File: config.mk
export PLATFORM = ihp-sg13g2
export DESIGN_NAME = mips_register_file
export DESIGN_NICKNAME = d
export VERILOG_FILES = /design/src/rtl/mips_pkg.sv /design/src/rtl/mips_regfile_read_port.sv /design/src/rtl/mips_register_file.sv
export SDC_FILE = /design/constraint.sdc
export NUM_CORES = 2
export LEC_CHECK = 0
export ABC_AREA = 1
export BUFFER_PORTS_ARGS = -buffer_cell sg13g2_buf_4
export CAP_MARGIN = 20
export CORE_ASPECT_RATIO = 0.6
export CORE_MARGIN = 20
export CORE_UTILIZATION = 45
export CTS_CLUSTER_DIAMETER = 80
export CTS_CLUSTER_SIZE = 5
export DETAILED_ROUTE_END_ITERATION = 8
export GPL_ROUTABILITY_DRIVEN = 0
export SLEW_MARGIN = 20
export SYNTH_ARGS = -nofsm -noshare
export SYNTH_HDL_FRONTEND = slang
export SYNTH_SLANG_ARGS = --single-unit
File: constraint.sdc
create_clock -name clk -period 2.1 [get_ports clk]
set_clock_uncertainty 0.05 [all_clocks]
set_input_delay 0.42 -clock clk [delete_from_list [all_inputs] [get_ports clk]]
set_output_delay 0.42 -clock clk [all_outputs]
set_load 0.02 [all_outputs]
File: src/rtl/mips_pkg.sv
// Shared definitions for the single-cycle MIPS datapath: widths, special
// register indices and ALU operation encodings.
package mips_pkg;

    localparam int DATA_WIDTH     = 32;
    localparam int REG_ADDR_WIDTH = 5;

    localparam int REG_ZERO = 0;
    localparam int REG_SP   = 29;
    localparam int REG_RA   = 31;

    // {binvert, sel[1:0]}; binvert turns ADD into SUB and drives the SLT compare
    typedef enum logic [2:0] {
        ALU_AND = 3'b000,
        ALU_OR  = 3'b001,
        ALU_ADD = 3'b010,
        ALU_SUB = 3'b110,
        ALU_SLT = 3'b111
    } alu_op_t;

endpackage

File: src/rtl/mips_regfile_read_port.sv
// One combinational read port: array index, optional write->read forwarding,
// and the $zero override, which wins over everything else.
module mips_regfile_read_port #(
    parameter int DATA_WIDTH = 32,
    parameter int ADDR_WIDTH = 5,
    parameter int BYPASS     = 1
) (
    input  logic [DATA_WIDTH-1:0] regs [2**ADDR_WIDTH],
    input  logic [ADDR_WIDTH-1:0] read_reg,
    input  logic                  fwd_en,
    input  logic [ADDR_WIDTH-1:0] write_reg,
    input  logic [DATA_WIDTH-1:0] write_data,
    output logic [DATA_WIDTH-1:0] read_data
);

    always_comb begin
        read_data = regs[read_reg];
        if ((BYPASS != 0) && fwd_en && (write_reg == read_reg)) begin
            read_data = write_data;
        end
        if (read_reg == '0) begin
            read_data = '0;
        end
    end

endmodule

File: src/rtl/mips_register_file.sv
// 32 x 32 register file: two combinational read ports, one synchronous write
// port with synchronous clear; writes to $zero are dropped.
module mips_register_file #(
    parameter int DATA_WIDTH = mips_pkg::DATA_WIDTH,
    parameter int ADDR_WIDTH = mips_pkg::REG_ADDR_WIDTH,
    parameter int BYPASS     = 1
) (
    input  logic                  clk,
    input  logic                  rst,
    input  logic [ADDR_WIDTH-1:0] read_reg1,
    input  logic [ADDR_WIDTH-1:0] read_reg2,
    input  logic [ADDR_WIDTH-1:0] write_reg,
    input  logic [DATA_WIDTH-1:0] write_data,
    input  logic                  reg_write,
    output logic [DATA_WIDTH-1:0] read_data1,
    output logic [DATA_WIDTH-1:0] read_data2
);

    import mips_pkg::*;

    localparam int DEPTH = 2**ADDR_WIDTH;

    logic [DATA_WIDTH-1:0] regs [DEPTH];
    logic                  write_en;
    logic                  fwd_en;

    assign write_en = reg_write && (write_reg != ADDR_WIDTH'(REG_ZERO));
    // Forwarding only mirrors a write that will actually land on this edge.
    assign fwd_en   = !rst && write_en;

    always_ff @(posedge clk) begin
        if (rst) begin
            for (int i = 0; i < DEPTH; i++) begin
                regs[i] <= '0;
            end
        end else if (write_en) begin
            regs[write_reg] <= write_data;
        end
    end

    mips_regfile_read_port #(
        .DATA_WIDTH (DATA_WIDTH),
        .ADDR_WIDTH (ADDR_WIDTH),
        .BYPASS     (BYPASS)
    ) u_read_port1 (
        .regs       (regs),
        .read_reg   (read_reg1),
        .fwd_en     (fwd_en),
        .write_reg  (write_reg),
        .write_data (write_data),
        .read_data  (read_data1)
    );

    mips_regfile_read_port #(
        .DATA_WIDTH (DATA_WIDTH),
        .ADDR_WIDTH (ADDR_WIDTH),
        .BYPASS     (BYPASS)
    ) u_read_port2 (
        .regs       (regs),
        .read_reg   (read_reg2),
        .fwd_en     (fwd_en),
        .write_reg  (write_reg),
        .write_data (write_data),
        .read_data  (read_data2)
    );

endmodule

==> metrics.md <==
| Metric | Value |
|---|---|
| Clk buf depth | 4 |
| NetSw | 11.3 mW |
| Biggest register | regs |
| Cells after Synth | 8751 |
| Number of setup violations in the final report | 57 |
| Largest net degree at the start of global routing | 17 |
| Min Tclk post-route | 2.28 ns |
| Pre-antenna DRT Iters | 5 |
| Hold slack | 0.176 ns |
| Initial antenna violation count | 3 |
| Critical path origin | read_reg1[2] |
| Vias per inst | 6.31 |
| Hpwl dp | 304000 um |
| Die area | 307000 um^2 |
| Placed cells | 10616 |
| Mapped Area | 118000 um^2 |
| Iter 0 DRT Violations | 5836 |
| Power density over cell area | 378 nW/um^2 |
| Multi-input combinational cell area | 51600 um^2 |
| Final WS setup | -0.181 ns |
| Seq cells post-synth | 992 |
| CP Capture Type | primary output |
| Sink Count | 992 |
| Pleak | 7930 nW |
| Final Cell Area | 152000 um^2 |
| Placed Area | 132000 um^2 |
| Worst slew margin | 83.8% |
| Max-fanout violation count | 2 |
| Startpoint Class | input pin |
| Unrepaired setup endpoints after global routing | true |
| WL/cell | 35.7 um |
| Crit path capture | read_data1[16] |
| Fin nets | 11003 |
| Fraction of layout cells with a size suffix above 1 | 16.8% |
| Peak VDD IR | 0.0399 V |
| Starting density of the core | 45.5% |
| Clock power share | 44.2% |
| Syn Area/Cell | 13.5 um^2 |
| Switching share of power | 19.7% |
| Worst R2R Setup Slack | 1.54 ns |
| Fillers | 14119 |
| Htree depth | 5 |
| Core ar. | 260000 um^2 |
| Die width | 702 um |
| Worst-Margin Slew | 0.405 ns |
| F_max | 438 MHz |
| Vias | 69106 |
| Vias in the first global route | 65822 |
| Ports | 114 |
| Logic pwr share | 10.4% |
| Final ANT Viol Nets | 0 |
| Reg clk slew, reported paths | 0.02 ns |
| All-Layer GR Usage | 15.8% |
| Post-CTS Hold Buffers | 0 |
| Max Transition Viols Final | 0 |
| Synth cell types | 27 |
| Largest regs | regs: 992 flops |
| I/O Buffers | 113 |
| Die Y-Extent | 437 um |
| Sequential cell area | 48600 um^2 |
| Seq/Total Area, Yosys | 41.1% |
| Max-Cap Viols | 0 |
| Hold Violations, Final | 0 |
| Outcome | finished with violations |
| Hold Path Class | input pin to flop |
| RR Startpoint | regs[986]$_SDFFE_PP0P_ |
| Violated checks | max-fanout violations, negative setup slack |
| WP data required | 1.63 ns |
| Internal power | 46.0 mW |
| Total wire length | 391000 um |
| Flop pwr share | 45.4% |
| Clk Latency, worst-skew pair | 0.45 ns |
| Critical Path AT | 1.81 ns |
| Root Buffer | buf_16 |
| First-pass GRT wire length | 546000 um |
| Most common cell after layout, fill and taps aside | nand2_1 |
| Number of standard cells in the final layout excluding fillers | 10960 |
| TritonCTS clock tree | done |
| FP Rows | 104 |
| Largest register FFs | 992 |
| GR Overflow Total | 0 |
| Final Cycle Share | 109% |
| R2R depth | 2 |
| Worst reg2reg endpoint | regs[986]$_SDFFE_PP0P_ |
| Worst-path maximum fanout | 8 |
| WS Path Type | input pin to primary output |
| # Taps | 0 |
| CTS Buf Count | 248 |
| Most frequent cells in the layout | nand2_1, a21oi_1, o21ai_1 |
| Total of warnings raised by yosys | 1 |
| DRC violations left | 0 |
| Area Overhead vs Synth | 28.0% |
==> cells by family (layout without fill, tap and decap cells) <==
family | after synthesis | count (layout) | synth area share, %
xor+xnor | 8 | 8 | 0.0981
compound gates | 2896 | 2896 | 22.5
buf+inv | 1911 | 3128 | 16.4
other cells | 1 | 993 | 0.00613
simple gates | 2943 | 2943 | 19.9
flops | 992 | 992 | 41.1
==> what timing repair did <==
item	4_1_cts	5_1_grt
pin swaps	182	245
setup buffers	58	66
setup endpoints to repair	64	64
gates resized for setup	584	404
==> through the flow <==
step / utilization, % / power [mW] / TNS (ns) / setup WS [ns]
floorplan: - / 29.2 / 0 / 0.299
global placement: 50.7 / 31.1 / -20.49 / -0.516
detailed placement: 50.7 / 31.1 / -24.04 / -0.587
CTS: 57.1 / 56.7 / -7.15 / -0.209
global route: 58.3 / 58.3 / -10.36 / -0.258
finish: 58.3 / 57.3 / -3.65 / -0.181
==> area by class of cell <==
cell class                 instances  area share (%)
tie                              992            4.75
inverter                        1029            3.86
antenna                            1         0.00359
multi-input combinational       5847            34.1
timing repair buffer            1843            17.6
sequential                       992            32.1
clock buffer                     256            7.65
==> per-layer routing <==
metal	part of all wire, %	up-vias	routed length [um]	global-route usage [%]
Metal1	-	32884	-	-
Metal2	40	32149	157000	32.2
Metal3	51	3844	199000	29.6
Metal4	7.7	229	30200	1.02
Metal5	1.3	-	5050	0.518
==> cells in the mapped netlist <==
library cell,n,share of area [%]
o21ai_1,1343,10
tiehi,1,0.0061
nand2b_1,2,0.015
nor2b_1,7,0.054
xor2_1,3,0.037
buf_1,223,1.4
xnor2_1,5,0.061
inv_4,12,0.11
nand2_2,78,0.72
nor2_1,263,1.6
nand3_1,817,6.3
a22oi_1,48,0.44
a21oi_2,46,0.56
buf_2,139,1.1
buf_16,53,2.0
nand2_1,1666,10
inv_2,7,0.043
dfrbpq_1,992,41
buf_8,189,3.8
nor3_2,8,0.11
inv_1,1010,4.6
nor2_2,59,0.54
buf_4,278,3.4
nor3_1,34,0.26
nor2b_2,9,0.097
a21o_1,2,0.021
a21oi_1,1457,11
==> power groups by stage <==
stage | combinational, mW | clock [mW] | sequential (mW)
3_3_place_gp | 4.91 | 0 | 26.2
2_1_floorplan | 3.05 | 0 | 26.2
5_1_grt | 6.32 | 26.0 | 26.0
4_1_cts | 5.50 | 25.1 | 26.0
3_5_place_dp | 4.95 | 0 | 26.2
6_report | 5.95 | 25.3 | 26.0
==> worst max-delay path, stage by stage <==
cell and delay, ns:
buf_16 0.07, nor2_2 0.13, buf_8 0.12, buf_16 0.07
buf_16 0.07, buf_16 0.07, buf_16 0.07, nand2_2 0.05
o21ai_1 0.04, nor3_1 0.06, nor2b_2 0.07, nand2_2 0.07
nor2_2 0.13, nor2_2 0.07, nor2_2 0.15, buf_8 0.13
==> worst min-delay path by stage <==
| stage | from | to | slack (ns) | depth (start not counted) |
|---|---|---|---|---|
| after floorplan | regs[904]$_SDFFE_PP0P_ | regs[904]$_SDFFE_PP0P_ | 0.23 | 2 |
| after global placement | regs[360]$_SDFFE_PP0P_ | regs[360]$_SDFFE_PP0P_ | 0.24 | 2 |
| after detailed placement | regs[464]$_SDFFE_PP0P_ | regs[464]$_SDFFE_PP0P_ | 0.24 | 2 |
| after CTS | write_data[5] | regs[229]$_SDFFE_PP0P_ | 0.05 | 3 |
| after global routing | write_data[10] | regs[522]$_SDFFE_PP0P_ | 0.01 | 3 |
| final | write_data[26] | regs[922]$_SDFFE_PP0P_ | 0.18 | 3 |
Note: power is estimated with default switching activity, not from simulation.
